--- config.mk ---
export PLATFORM = ihp-sg13g2
export DESIGN_NAME = box_painter
export DESIGN_NICKNAME = d
export VERILOG_FILES = /design/src/rtl/box_painter.sv
export SDC_FILE = /design/constraint.sdc
export NUM_CORES = 1
export LEC_CHECK = 0
export BUFFER_PORTS_ARGS = -buffer_cell sg13g2_buf_2
export CAP_MARGIN = 20
export CELL_PAD_IN_SITES_DETAIL_PLACEMENT = 2
export CELL_PAD_IN_SITES_GLOBAL_PLACEMENT = 2
export CORE_AREA = 18 18 171 174
export DETAILED_ROUTE_END_ITERATION = 12
export DIE_AREA = 0 0 189 192
export PLACE_DENSITY_LB_ADDON = 0.12
export SETUP_SLACK_MARGIN = 0.02
export SYNTH_ARGS = -nofsm -noshare
export SYNTH_HDL_FRONTEND = slang
export SYNTH_SLANG_ARGS = --single-unit
export TNS_END_PERCENT = 5
--- constraint.sdc ---
create_clock -name clk_i -period 1.41 [get_ports clk_i]
set_input_delay 0.141 -clock clk_i [delete_from_list [all_inputs] [get_ports clk_i]]
set_output_delay 0.141 -clock clk_i [all_outputs]
set_load 0.005 [all_outputs]
--- src/rtl/box_painter.sv ---
// Box painter: queues top-left box requests and streams one pixel per cycle
// to a 160x120 VGA adapter, row-major, with off-screen pixels suppressed.
module box_painter #(
    parameter int unsigned BOX_W      = 3,
    parameter int unsigned BOX_H      = 3,
    parameter int unsigned FIFO_DEPTH = 4
) (
    input  logic       clk_i,
    input  logic       reset_i,
    input  logic       in_valid_i,
    output logic       in_ready_o,
    input  logic [7:0] in_x_i,
    input  logic [6:0] in_y_i,
    input  logic [2:0] in_colour_i,
    output logic [7:0] x_o,
    output logic [6:0] y_o,
    output logic [2:0] colour_o,
    output logic       plot_o,
    output logic       busy_o,
    output logic       done_o
);

    localparam int unsigned AW = $clog2(FIFO_DEPTH);
    localparam logic [3:0] LastDx = 4'(BOX_W - 1);
    localparam logic [3:0] LastDy = 4'(BOX_H - 1);

    typedef enum logic [0:0] {StIdle, StDraw} state_e;

    // Request queue, entries packed as {x, y, colour}
    logic [17:0] mem_q [FIFO_DEPTH];
    logic [AW:0] wr_ptr_q, rd_ptr_q;
    logic [AW:0] count;
    logic        full, empty, push, pop;
    logic [17:0] head;

    assign count      = wr_ptr_q - rd_ptr_q;
    assign full       = (count == (AW + 1)'(FIFO_DEPTH));
    assign empty      = (wr_ptr_q == rd_ptr_q);
    assign in_ready_o = !full && !reset_i;
    assign push       = in_valid_i && in_ready_o;
    assign head       = mem_q[rd_ptr_q[AW-1:0]];

    always_ff @(posedge clk_i) begin
        if (push) begin
            mem_q[wr_ptr_q[AW-1:0]] <= {in_x_i, in_y_i, in_colour_i};
        end
    end

    always_ff @(posedge clk_i or posedge reset_i) begin
        if (reset_i) begin
            wr_ptr_q <= '0;
            rd_ptr_q <= '0;
        end else begin
            if (push) wr_ptr_q <= wr_ptr_q + (AW + 1)'(1);
            if (pop)  rd_ptr_q <= rd_ptr_q + (AW + 1)'(1);
        end
    end

    state_e     state_q, state_d;
    logic [7:0] base_x_q, base_x_d;
    logic [6:0] base_y_q, base_y_d;
    logic [2:0] base_colour_q, base_colour_d;
    logic [3:0] dx_q, dx_d, dy_q, dy_d;
    logic       last;

    assign last = (dx_q == LastDx) && (dy_q == LastDy);

    always_comb begin
        state_d       = state_q;
        base_x_d      = base_x_q;
        base_y_d      = base_y_q;
        base_colour_d = base_colour_q;
        dx_d          = dx_q;
        dy_d          = dy_q;
        pop           = 1'b0;
        case (state_q)
            StIdle: begin
                if (!empty) begin
                    pop           = 1'b1;
                    {base_x_d, base_y_d, base_colour_d} = head;
                    dx_d          = '0;
                    dy_d          = '0;
                    state_d       = StDraw;
                end
            end
            StDraw: begin
                if (last) begin
                    dx_d = '0;
                    dy_d = '0;
                    if (!empty) begin
                        pop = 1'b1;
                        {base_x_d, base_y_d, base_colour_d} = head;
                    end else begin
                        state_d = StIdle;
                    end
                end else if (dx_q == LastDx) begin
                    dx_d = '0;
                    dy_d = dy_q + 4'd1;
                end else begin
                    dx_d = dx_q + 4'd1;
                end
            end
            default: state_d = StIdle;
        endcase
    end

    always_ff @(posedge clk_i or posedge reset_i) begin
        if (reset_i) begin
            state_q       <= StIdle;
            base_x_q      <= '0;
            base_y_q      <= '0;
            base_colour_q <= '0;
            dx_q          <= '0;
            dy_q          <= '0;
        end else begin
            state_q       <= state_d;
            base_x_q      <= base_x_d;
            base_y_q      <= base_y_d;
            base_colour_q <= base_colour_d;
            dx_q          <= dx_d;
            dy_q          <= dy_d;
        end
    end

    // Pixel output stage; in idle dx/dy are zero so x/y settle on the base
    logic [8:0] sum_x;
    logic [7:0] sum_y;
    logic       clipped;
    logic [7:0] x_d;
    logic [6:0] y_d;
    logic [2:0] colour_d;
    logic       plot_d, done_d;

    always_comb begin
        sum_x    = {1'b0, base_x_q} + 9'(dx_q);
        sum_y    = {1'b0, base_y_q} + 8'(dy_q);
        clipped  = (sum_x > 9'd159) || (sum_y > 8'd119);
        x_d      = sum_x[7:0];
        y_d      = sum_y[6:0];
        colour_d = base_colour_q;
        plot_d   = (state_q == StDraw) && !clipped;
        done_d   = (state_q == StDraw) && last;
    end

    always_ff @(posedge clk_i or posedge reset_i) begin
        if (reset_i) begin
            x_o      <= '0;
            y_o      <= '0;
            colour_o <= '0;
            plot_o   <= 1'b0;
            done_o   <= 1'b0;
        end else begin
            x_o      <= x_d;
            y_o      <= y_d;
            colour_o <= colour_d;
            plot_o   <= plot_d;
            done_o   <= done_d;
        end
    end

    assign busy_o = (state_q == StDraw) || !empty;

endmodule

--- ihp-sg13g2_excerpts/config.mk ---
# From ihp-sg13g2/config.mk (excerpt)
# A value set with ?= is a default, which the design's own settings replace.
export DONT_USE_CELLS += \
sg13g2_lgcp_1 \
sg13g2_sighold \
sg13g2_slgcp_1 \
sg13g2_dfrbp_2
export IO_PLACER_V ?= Metal2
export IO_PLACER_H ?= Metal3
export CORE_MARGIN ?= 17.5
export PLACE_DENSITY ?= 0.65
export MIN_ROUTING_LAYER    ?= Metal2
export MAX_ROUTING_LAYER    ?= Metal5
--- ihp-sg13g2_excerpts/tech.lef ---
# From ihp-sg13g2/lef/sg13g2_tech.lef (excerpt)
LAYER Metal2
  TYPE ROUTING ;
  DIRECTION VERTICAL ;
  PITCH 0.48 ;
  WIDTH 0.20 ;
END Metal2
LAYER Metal3
  TYPE ROUTING ;
  DIRECTION HORIZONTAL ;
  PITCH 0.42 ;
  WIDTH 0.20 ;
END Metal3
LAYER Metal4
  TYPE ROUTING ;
  DIRECTION VERTICAL ;
  PITCH 0.48 ;
  WIDTH 0.20 ;
END Metal4
LAYER Metal5
  TYPE ROUTING ;
  DIRECTION HORIZONTAL ;
  PITCH 0.42 ;
  WIDTH 0.20 ;
END Metal5
# From ihp-sg13g2/lef/sg13g2_stdcell.lef (excerpt)
SITE CoreSite
  CLASS CORE ;
  SIZE 0.48 BY 3.78 ;
END CoreSite
--- ihp-sg13g2_excerpts/setRC.tcl ---
# From ihp-sg13g2/setRC.tcl (excerpt)
# Resistance in kohm and capacitance in pF, per um of wire. Final timing uses extracted values instead.
set_layer_rc -layer Metal2 -resistance 2.53519E-03 -capacitance 1.69121E-04
set_layer_rc -layer Metal3 -resistance 1.54329E-03 -capacitance 1.82832E-04
set_layer_rc -layer Metal4 -resistance 6.31424E-04 -capacitance 1.66454E-04
set_layer_rc -layer Metal5 -resistance 6.84051E-04 -capacitance 8.57431E-05
set_wire_rc -signal -resistance 2.07259E-03 -capacitance 1.73072E-04
set_wire_rc -clock -resistance 2.48603E-03 -capacitance 1.44812E-04
--- ihp-sg13g2_excerpts/cells.lib ---
/* Parts of the Liberty data used for synthesis and timing (excerpt, values as in the source).
   Cells: for some kinds of gate, the type with the most instances after synthesis. Some cells of
   the worst setup path after synthesis are included. Some of that path's arcs have their delay
   table, in full. Where several tables fit an arc's edges, the slowest sets its delay; tables that
   set no delay on this path are left out. Other cells, attributes and tables are omitted. */
/* ihp-sg13g2/lib/sg13g2_stdcell_typ_1p20V_25C.lib */
library (sg13g2_stdcell_typ_1p20V_25C) {
  delay_model : table_lookup;
  capacitive_load_unit (1,pf);
  leakage_power_unit : "1pW";
  time_unit : "1ns";
  voltage_unit : "1V";
  input_threshold_pct_fall : 50;
  input_threshold_pct_rise : 50;
  nom_temperature : 25;
  nom_voltage : 1.2;
  output_threshold_pct_fall : 50;
  output_threshold_pct_rise : 50;
  slew_lower_threshold_pct_fall : 20;
  slew_lower_threshold_pct_rise : 20;
  slew_upper_threshold_pct_fall : 80;
  slew_upper_threshold_pct_rise : 80;
  operating_conditions (sg13g2_stdcell_typ_1p20V_25C) {
    process : 1;
    temperature : 25;
    voltage : 1.2;
  }
  lu_table_template (TIMING_DELAY_7x7ds1) {
    variable_1 : input_net_transition;
    variable_2 : total_output_net_capacitance;
  }
  cell (sg13g2_and4_1) {
    area : 14.5152;
    pin (X) {
      direction : "output";
      function : "(A*B*C*D)";
      max_capacitance : 0.3;
      timing () {
        related_pin : "D";
        timing_sense : positive_unate;
        timing_type : combinational;
        cell_rise (TIMING_DELAY_7x7ds1) {
          index_1 ("0.0186, 0.0966, 0.174, 0.3294, 0.6408, 1.263, 2.5074");
          index_2 ("0.001, 0.0234, 0.039, 0.0648, 0.108, 0.18, 0.3");
          values ( \
            "0.139669, 0.222515, 0.268042, 0.340424, 0.460277, 0.659686, 0.992166", \
            "0.167619, 0.250848, 0.296248, 0.368772, 0.488779, 0.688332, 1.02136", \
            "0.188147, 0.272422, 0.317811, 0.390374, 0.51056, 0.710065, 1.04319", \
            "0.219707, 0.306693, 0.352879, 0.425586, 0.545731, 0.74549, 1.07782", \
            "0.266848, 0.358678, 0.406037, 0.478739, 0.599117, 0.799065, 1.13135", \
            "0.328531, 0.433812, 0.482444, 0.556144, 0.67682, 0.876498, 1.209", \
            "0.406744, 0.535035, 0.590055, 0.667628, 0.790693, 0.991839, 1.32368" \
          );
        }
      }
    }
    pin (A) {
      direction : "input";
      capacitance : 0.00236977;
      rise_capacitance : 0.0023564;
      fall_capacitance : 0.00238314;
    }
    pin (B) {
      direction : "input";
      capacitance : 0.00249579;
      rise_capacitance : 0.00253026;
      fall_capacitance : 0.00246131;
    }
    pin (C) {
      direction : "input";
      capacitance : 0.00249119;
      rise_capacitance : 0.00253497;
      fall_capacitance : 0.00244741;
    }
    pin (D) {
      direction : "input";
      capacitance : 0.00249915;
      rise_capacitance : 0.00255237;
      fall_capacitance : 0.00244592;
    }
  }
  cell (sg13g2_buf_8) {
    area : 23.5872;
    pin (X) {
      direction : "output";
      function : "A";
      max_capacitance : 2.4;
      timing () {
        related_pin : "A";
        timing_sense : positive_unate;
        timing_type : combinational;
        cell_rise (TIMING_DELAY_7x7ds1) {
          index_1 ("0.0186, 0.0966, 0.174, 0.3294, 0.6408, 1.263, 2.5074");
          index_2 ("0.001, 0.1872, 0.312, 0.5184, 0.864, 1.44, 2.4");
          values ( \
            "0.0558704, 0.128711, 0.172578, 0.244419, 0.365035, 0.565099, 0.898737", \
            "0.0936785, 0.167695, 0.211413, 0.283443, 0.403843, 0.604508, 0.938082", \
            "0.118276, 0.194256, 0.23788, 0.309986, 0.430223, 0.630608, 0.964049", \
            "0.153844, 0.234287, 0.277558, 0.348997, 0.468887, 0.668695, 1.00243", \
            "0.202884, 0.292883, 0.335451, 0.406911, 0.526009, 0.725633, 1.05896", \
            "0.269509, 0.377137, 0.419155, 0.489546, 0.608051, 0.806617, 1.13888", \
            "0.359444, 0.487487, 0.536873, 0.606497, 0.725066, 0.923544, 1.25452" \
          );
        }
      }
    }
    pin (A) {
      direction : "input";
      capacitance : 0.00856578;
      rise_capacitance : 0.00870885;
      fall_capacitance : 0.00842272;
    }
  }
  cell (sg13g2_dfrbpq_1) {
    area : 48.9888;
    cell_leakage_power : 510.516;
    pin (Q) {
      direction : "output";
      function : "IQ";
      max_capacitance : 0.3;
    }
    pin (CLK) {
      direction : "input";
      capacitance : 0.00276968;
      rise_capacitance : 0.00296935;
      fall_capacitance : 0.00253673;
    }
    pin (D) {
      direction : "input";
      capacitance : 0.00141962;
      rise_capacitance : 0.00140953;
      fall_capacitance : 0.00142972;
    }
    pin (RESET_B) {
      direction : "input";
      capacitance : 0.00508666;
      rise_capacitance : 0.00509659;
      fall_capacitance : 0.00507838;
    }
    ff (IQ,IQN) {
      clear : "RESET_B'";
      clocked_on : "CLK";
      next_state : "D";
    }
  }
  cell (sg13g2_mux2_1) {
    area : 18.144;
    cell_leakage_power : 246.339;
    pin (X) {
      direction : "output";
      function : "(!S*A0)+(S*A1)";
      max_capacitance : 0.3;
      timing () {
        related_pin : "S";
        timing_sense : negative_unate;
        timing_type : combinational;
        when : "(A0 * !A1)";
        cell_fall (TIMING_DELAY_7x7ds1) {
          index_1 ("0.0186, 0.0966, 0.174, 0.3294, 0.6408, 1.263, 2.5074");
          index_2 ("0.001, 0.0234, 0.039, 0.0648, 0.108, 0.18, 0.3");
          values ( \
            "0.138607, 0.204684, 0.240811, 0.299048, 0.395457, 0.555442, 0.821987", \
            "0.171992, 0.237997, 0.274246, 0.332492, 0.428918, 0.58914, 0.855724", \
            "0.193266, 0.259153, 0.295551, 0.353757, 0.450214, 0.610351, 0.876965", \
            "0.223782, 0.289763, 0.326061, 0.384371, 0.480781, 0.640974, 0.90745", \
            "0.268417, 0.334422, 0.370815, 0.429111, 0.525507, 0.685743, 0.952196", \
            "0.330238, 0.396961, 0.433315, 0.491585, 0.588106, 0.748273, 1.01484", \
            "0.412935, 0.481315, 0.517845, 0.576458, 0.672935, 0.833431, 1.0999" \
          );
        }
      }
    }
    pin (A0) {
      direction : "input";
      capacitance : 0.00278055;
      rise_capacitance : 0.00282301;
      fall_capacitance : 0.00273808;
    }
    pin (A1) {
      direction : "input";
      capacitance : 0.00288461;
      rise_capacitance : 0.0029269;
      fall_capacitance : 0.00284232;
    }
    pin (S) {
      direction : "input";
      capacitance : 0.00505031;
      rise_capacitance : 0.00509659;
      fall_capacitance : 0.00500403;
    }
  }
  cell (sg13g2_nand2_1) {
    area : 7.2576;
    cell_leakage_power : 81.2456;
    pin (Y) {
      direction : "output";
      function : "!(A*B)";
      max_capacitance : 0.3;
    }
    pin (A) {
      direction : "input";
      capacitance : 0.00288593;
      rise_capacitance : 0.00292764;
      fall_capacitance : 0.00284422;
    }
    pin (B) {
      direction : "input";
      capacitance : 0.00297812;
      rise_capacitance : 0.00309603;
      fall_capacitance : 0.0028602;
    }
  }
  cell (sg13g2_nor2_1) {
    area : 7.2576;
    cell_leakage_power : 82.9235;
    pin (Y) {
      direction : "output";
      function : "!(A+B)";
      max_capacitance : 0.3;
    }
    pin (A) {
      direction : "input";
      capacitance : 0.00304068;
      rise_capacitance : 0.00301218;
      fall_capacitance : 0.00306918;
    }
    pin (B) {
      direction : "input";
      capacitance : 0.00291906;
      rise_capacitance : 0.00299277;
      fall_capacitance : 0.00284534;
    }
  }
  cell (sg13g2_xnor2_1) {
    area : 14.5152;
    cell_leakage_power : 194.767;
    pin (Y) {
      direction : "output";
      function : "!(A^B)";
      max_capacitance : 0.3;
    }
    pin (A) {
      direction : "input";
      capacitance : 0.00562179;
      rise_capacitance : 0.00565498;
      fall_capacitance : 0.0055886;
    }
    pin (B) {
      direction : "input";
      capacitance : 0.00508831;
      rise_capacitance : 0.00510961;
      fall_capacitance : 0.00506701;
    }
  }
}
=== After elaboration in Yosys (flattened, before gate mapping) ===
Memory sizes are Yosys's and may differ from the RTL's.
Cells that the tools add are included.

* Register bits after elaboration: 53
* Bits in latches: 0
* RAM bits: 72
* ROM bits: 0
* Bits of input ports: 21
* Output and inout port bits: 22
* Logic and storage cells: 66
* Memories: 1

* $add $sub $neg: 7
* Multiply operators: 0
* Div/mod/pow operators: 0
* $lt $le $gt $ge: 2
* Equal/unequal tests: 7
* Shift operators: 0
* Multiplexer cells: 23
* Bitwise gates (word level): 1
* Reductions and logical operators: 12

{| class="wikitable"
|+ Memories
! memory !! depth !! width !! read ports !! clocked after memory_dff !! wr ports !! line !! source
|-
| mem_q || 4 || 18 || 1 || 0 || 1 || 30 || <nowiki>logic [17:0] mem_q [FIFO_DEPTH];</nowiki>
|}

{| class="wikitable"
|+ Operators with widths
! operator !! number
|-
| 2-to-1 mux 4 bit || 5
|-
| 2-to-1 mux 8 bit || 2
|-
| one-hot mux 4 bit (2 select lines) || 2
|-
| one-hot mux 8 bit (2 select lines) || 1
|-
| 2-to-1 mux 7 bit || 2
|-
| one-hot mux 7 bit (2 select lines) || 1
|-
| adder 8 x 4 -> 9 bit || 1
|-
| > comparator 9 x 8 -> 1 bit, second input constant || 1
|-
| adder 4 x 1 -> 4 bit, second input constant || 2
|-
| adder 7 x 4 -> 8 bit || 1
|-
| == test 4 x 2 -> 1 bit, second input constant || 2
|-
| > comparator 8 x 7 -> 1 bit, second input constant || 1
|-
| adder 3 x 1 -> 3 bit, second input constant || 2
|-
| 2-to-1 mux 3 bit || 2
|-
| one-hot mux 3 bit (2 select lines) || 1
|-
| logical AND 1 bit || 5
|-
| 2-to-1 mux 1 bit || 5
|-
| zero test 1 bit || 4
|-
| one-hot mux 1 bit (2 select lines) || 2
|-
| == test 3 bit || 1
|-
| == test 3 bit, second input constant || 1
|-
| inequality test 3 x 1 -> 1 bit, second input constant || 1
|-
| subtractor 3 bit || 1
|-
| logical OR 1 bit || 2
|-
| 4 further kinds || 4
|}

=== Logic depth before layout (Yosys ltp) ===
* Depth in word-level cells: 7
* Depth in mapped cells: 9
* Mapped depth without buffers: 5

=== Least setup slack after synthesis ===
Ideal clock, no wire load.

* Kind: register to register
* Start: register wr_ptr_q[0]
* End: memory mem_q[1][10]
* Library setup time: 0.122 ns
* Data arrival time: 1.052 ns
* Data required time: 1.288 ns
* Slack: 0.237 ns
* Cell stages (with the launch flop): 9
* Path buffers: 3
* Clock period less this slack: 1.173 ns
* Path through: dfrbpq_1 > buf_8 > xnor2_1 > and3_2 > nor2_2 > and4_1 > buf_8 > buf_8 > mux2_1

* Cells in the longest elaborated chain, start to end: 7

{| class="wikitable"
|+ RTL lines
! what !! line !! source
|-
| from (decl) || 31 || <nowiki>logic [AW:0] wr_ptr_q, rd_ptr_q;</nowiki>
|-
| from (signal assigned) || 54 || <nowiki>if (push) wr_ptr_q <= wr_ptr_q + (AW + 1)'(1);</nowiki>
|-
| subtractor 3 bit || 36 || <nowiki>assign count = wr_ptr_q - rd_ptr_q;</nowiki>
|-
| == test 3 bit || 37 || <nowiki>assign full = (count == (AW + 1)'(FIFO_DEPTH));</nowiki>
|-
| zero test 1 bit || 39 || <nowiki>assign in_ready_o = !full && !reset_i;</nowiki>
|-
| logical AND 1 bit || 39 ||
|-
| via in_ready_o || 11 || <nowiki>output logic in_ready_o,</nowiki>
|-
| logical AND 1 bit || 40 || <nowiki>assign push = in_valid_i && in_ready_o;</nowiki>
|-
| 2-to-1 mux 1 bit || 44 || <nowiki>if (push) begin</nowiki>
|-
| 2-to-1 mux 1 bit (not written as such) || 45 || <nowiki>mem_q[wr_ptr_q[AW-1:0]] <= {in_x_i, in_y_i, in_colour_i};</nowiki>
|-
| to (decl) || 30 ||
|}

The timed path passes the listed nets, and every way through them passes these cells.

=== Final worst setup path ===
* Start: register wr_ptr_q[1]
* End: memory mem_q[3][6]

* Cells in the longest elaborated chain, start to end: 7

{| class="wikitable"
|+ RTL lines
! what !! line
|-
| subtractor 3 bit || 36
|-
| == test 3 bit || 37
|-
| zero test 1 bit || 39
|-
| logical AND 1 bit || 39
|-
| logical AND 1 bit || 40
|-
| 2-to-1 mux 1 bit || 44
|-
| 2-to-1 mux 1 bit (not written as such) || 45
|}

Parallel ways exist; a longest one is shown, timed or not.

=== Use of the excerpt's cells after synthesis ===
{| class="wikitable"
|+ Instances and area
! cell !! number !! area of all instances (µm²)
|-
| dfrbpq_1 || 125 || 6123.6
|-
| mux2_1 || 91 || 1651.1
|-
| xnor2_1 || 22 || 319.3
|-
| nand2_1 || 15 || 108.9
|-
| nor2_1 || 14 || 101.6
|-
| buf_8 || 12 || 283.0
|-
| and4_1 || 2 || 29.0
|-
| other types (28) || 121 || 1752.6
|-
| total || 402 || 10369.2
|}

=== Cell delays on the worst setup path before layout ===
Ideal clock, no wire load.

* Kind: register to register
* Clock arrival at the launching flip-flop: 0.0000 ns

{| class="wikitable"
|+ Arc by arc
! cell !! pins !! transitions !! input transition (ns) !! fanout !! load capacitance (pF) !! arc delay (ns)
|-
| dfrbpq_1 || CLK -> Q || rise -> fall || 0.0000 || 1 || 0.0084 || 0.1635
|-
| buf_8 || A -> X || fall -> fall || 0.0358 || 6 || 0.0217 || 0.0786
|-
| xnor2_1 || B -> Y || fall -> fall || 0.0243 || 2 || 0.0053 || 0.0920
|-
| and3_2 || C -> X || fall -> fall || 0.0532 || 2 || 0.0082 || 0.1107
|-
| nor2_2 || B -> Y || fall -> rise || 0.0307 || 5 || 0.0169 || 0.0841
|-
| and4_1 || D -> X || rise -> rise || 0.0880 || 1 || 0.0087 || 0.1932
|-
| buf_8 || A -> X || rise -> rise || 0.0606 || 9 || 0.0495 || 0.0954
|-
| buf_8 || A -> X || rise -> rise || 0.0394 || 10 || 0.0510 || 0.0856
|-
| mux2_1 || S -> X || rise -> fall || 0.0393 || 1 || 0.0014 || 0.1488
|}

* Data arrival time: 1.0517 ns
* Data required time: 1.2884 ns
* Slack: 0.2367 ns

==> key figures <==
Critical path
  – Setup CP Type: reg2reg
  – Crit end category: flip-flop
  – WP data required: 1.66 ns
  – Startpoint class of the critical path: flip-flop
  – CP arrival: roughly 1.6 ns
  – Critical-path maximum fanout: 7

Synthesis
  – Netlist cell types: 35
  – Syn Inst Count: between 400 and 500
  – Avg Synthesized Cell Area: 25.8 sq um
  – Main combinational cell family by area after synthesis: multiplexers
  – Multiplexer share of the synthesized area: 0.225
  – Post-synthesis compound-gate area fraction: 0.0257
  – XOR/XNOR Fraction of Synth Area: 0.0448
  – Ys Warns: 1
  – Simple-Gate Fraction of Synth Area: 0.0604
  – Yosys reg bits: approximately 130
  – Register area share after synthesis: 0.591
  – Cell Area, Synth: 0.0104 sq mm

Pwr
  – Psw: between 3 and 4 mW
  – Logic pwr share: 0.216
  – Internal power: roughly 13 mW
  – Leak: approximately 760 nW
  – Sequential share of power: 0.491
  – Clk network pwr share: 0.293
  – Tot Pwr: around 16 mW
  – Sw frac: 0.213
  – Cell Pwr Density: ~1200 mW/mm^2
  – Peak VDD IR: about 15 mV

STA
  – Final Hold Vio Count: 0
  – Fmax: between 700 and 800 MHz
  – Clock Skews: 0.0234 ns
  – Minimum clock period: roughly 1.3 ns
  – Max Slew Vio Count: 0
  – Setup TNS: 0 ns
  – Worst slew pin tran: ~0.44 ns
  – RSZ-0062 raised after global routing: yes
  – Pins over their fanout limit: 1
  – Fin Hold WS: around 0.077 ns
  – Slew Limit Headroom: 0.824
  – Crit share post-route: 0.928
  – Final setup violation count: 0

Floorplanning
  – Die Ht: between 150 and 200 um
  – I/O pin count: 43
  – Starting Density: 0.438
  – Tapcells inserted: 0
  – # rows: 41
  – Die footprint: 0.0363 sq mm
  – Die Wd: ~190 um
  – Core Area: approximately 0.024 sq mm

Clocking
  – # clock sinks: between 100 and 150
  – Cts bufs inserted: between 40 and 50
  – H-tree levels: 5
  – Clk slew on worst S/H paths: approximately 0.020 ns
  – Max clock buf depth: 3
  – TritonCTS clock tree: done
  – Worst-skew pair later-pin latency: between 0.3 and 0.4 ns
  – Root Driver: buf_8

Finish
  – Share of cells above drive strength 1: 0.198
  – P&R area growth vs syn: 26.0%
  – Diodes inserted: 0
  – Cell area after layout: 0.0131 sq mm
  – Non-filler instance count after layout: between 600 and 700
  – Nets: around 620

Status
  – Failing checks: fanout limit
  – Status: finished with violations

Placement
  – DP HPWL: around 13,000 um
  – Final GP Congestion: approximately 0.48
  – Port Buffers: between 40 and 50
  – Placed cell area: about 0.011 sq mm
  – Placed insts: approximately 530

Global routing
  – GRT Total Usage: 0.0716
  – Gr ovfl total: 0
  – Initial antenna violation count: 0
  – Vias in the first global route: around 4,000
  – Largest net degree at the start of global routing: 17
  – First-pass GRT wire length: roughly 29,000 um

Detailed routing
  – WL/cell: between 30 and 40 um
  – Remaining antenna violation count: 0
  – Iteration-0 DRC Markers: approximately 150
  – Initial DRT Pass Iterations: 4
  – Total number of vias: 3,455
  – # DRC: 0
  – Routed WL: 18,500 um
  – Via density: 5.75

Job
  – Max-Cap Viols: 0

Min path
  – Min-Delay Path Class: in2reg
what timing repair did:
| action | in CTS | in global routing |
|---|---|---|
| gates cloned | 0 | 0 |
| endpoints found under the setup margin | 1 | 61 |
| pin swaps | 1 | 5 |
| gates resized for setup | 1 | 14 |
| endpoints found under the hold margin | 64 | 0 |
| setup buffers | 1 | 2 |
| hold buffers | 19 | 0 |
path summary, 6_finish.rpt:
kind                                         startpoint                      end  slack (ns)  cells past startpoint
max in group asynchronous                       reset_i         y_o[0]$_DFF_PP0_        0.85                      4
max                             wr_ptr_q[1]$_DFFE_PP0P_    mem_q[3][6]$_DFFE_PP_        0.10                      7
min in group asynchronous                       reset_i  wr_ptr_q[2]$_DFFE_PP0P_        0.19                      2
max reg2reg                     wr_ptr_q[1]$_DFFE_PP0P_    mem_q[3][6]$_DFFE_PP_        0.10                      7
min reg2reg                base_colour_q[0]$_DFFE_PP0P_    colour_o[0]$_DFF_PP0_        0.21                      0
min                                             reset_i  wr_ptr_q[0]$_DFFE_PP0P_        0.08                      4
power groups by stage:
stage               Sequential (mW)  Clock, mW  Combinational [mW]
floorplan                      7.60          0                2.95
global placement               7.90          0                3.31
detailed placement             7.96          0                3.41
CTS                            7.93       4.79                3.48
global route                   8.06       4.98                3.80
finish                         7.90       4.72                3.47
cells by family (layout without fill, tap and decap cells):
family | Yosys count | after routing
DFF | 125 | 125
other | 1 | 72
buffers and inverters | 40 | 168
xor gates and xnor gates | 32 | 32
muxes | 109 | 109
AOI/OAI and AO/OA | 27 | 27
and+or+nand+nor | 68 | 68
sequential cells by signal, indices dropped and copies added, names as in the netlist, 3 cells and up:
signal / flops
dx_q: 4
dy_q: 4
base_colour_q: 3
wr_ptr_q: 3
colour_o: 3
mem_q: 72
y_o: 7
x_o: 8
base_x_q: 8
base_y_q: 7
rd_ptr_q: 3
cells in the mapped netlist:
master / count / share of area
nor4_1: 4 / 0.0042
nand4_1: 3 / 0.0031
a221oi_1: 1 / 0.0014
and2_1: 4 / 0.0035
nor4_2: 1 / 0.0021
nor2b_2: 1 / 0.0012
nor2_1: 14 / 0.0098
xor2_1: 10 / 0.014
and3_1: 2 / 0.0024
and3_2: 1 / 0.0012
inv_1: 12 / 0.0063
buf_16: 1 / 0.0044
mux2_1: 91 / 0.16
mux4_1: 18 / 0.066
nor2b_1: 1 / 0.00087
nand2_2: 1 / 0.0010
a21oi_1: 7 / 0.0061
dfrbpq_1: 125 / 0.59
nand2_1: 15 / 0.010
buf_8: 12 / 0.027
or2_1: 1 / 0.00087
nand3_1: 5 / 0.0044
nand2b_1: 2 / 0.0017
nor3_1: 7 / 0.0061
buf_2: 3 / 0.0026
and4_1: 2 / 0.0028
nand3b_1: 1 / 0.0012
buf_4: 5 / 0.0070
a21o_1: 3 / 0.0037
buf_1: 7 / 0.0049
nor2_2: 3 / 0.0031
xnor2_1: 22 / 0.031
a22oi_1: 3 / 0.0031
tiehi: 1 / 0.00070
o21ai_1: 13 / 0.011
cell usage in the layout (no fill, tap or decap), drive strengths merged:
master / synthesis / layout
xor2: 10 / 10
dfrbpq: 125 / 125
nand3b: 1 / 1
inv: 12 / 15
nor3: 7 / 7
a221oi: 1 / 1
tiehi: 1 / 72
nand4: 3 / 3
and3: 3 / 3
dlygate4sd3: 0 / 19
a21oi: 7 / 7
and4: 2 / 2
a21o: 3 / 3
mux2: 91 / 91
mux4: 18 / 18
nand2b: 2 / 2
nor2b: 2 / 2
buf: 28 / 134
a22oi: 3 / 3
and2: 4 / 4
nand3: 5 / 5
nand2: 16 / 16
xnor2: 22 / 22
or2: 1 / 1
o21ai: 13 / 13
nor4: 5 / 5
nor2: 17 / 17
per-layer routing:
metal | up-vias | wire [um] | track usage
Metal5 | - | 0 | 0
Metal2 | 1576 | 10800 | 0.193
Metal3 | 7 | 7520 | 0.105
Metal1 | 1872 | - | -
Metal4 | 0 | 131 | 0
area by class of cell:
| class | instances | area [sq um] |
|---|---|---|
| flip-flops and latches | 125 | 6130 |
| inverters | 12 | 65.3 |
| repair buffers | 104 | 1120 |
| multi-input cells | 236 | 3710 |
| tie cells | 72 | 523 |
| fillers | 1294 | 10600 |
| clock inverters | 3 | 16.3 |
| clock buffers | 49 | 1500 |
stage by stage:
step            util  setup WS (ns)
2_1_floorplan      -          0.133
3_3_place_gp   0.471          0.131
3_5_place_dp   0.471         0.0554
4_1_cts        0.549         0.0382
5_1_grt        0.552      -0.000362
6_report       0.552          0.101
worst max-delay path: stages, from the launching register on:
cell and delay [ns]:
dfrbpq_1 0.22, xnor2_1 0.13, and3_2 0.12, nor2_2 0.12, nand4_1 0.21, buf_4 0.17, buf_8 0.09, mux2_1 0.13
(Power assumes the default switching activity.)
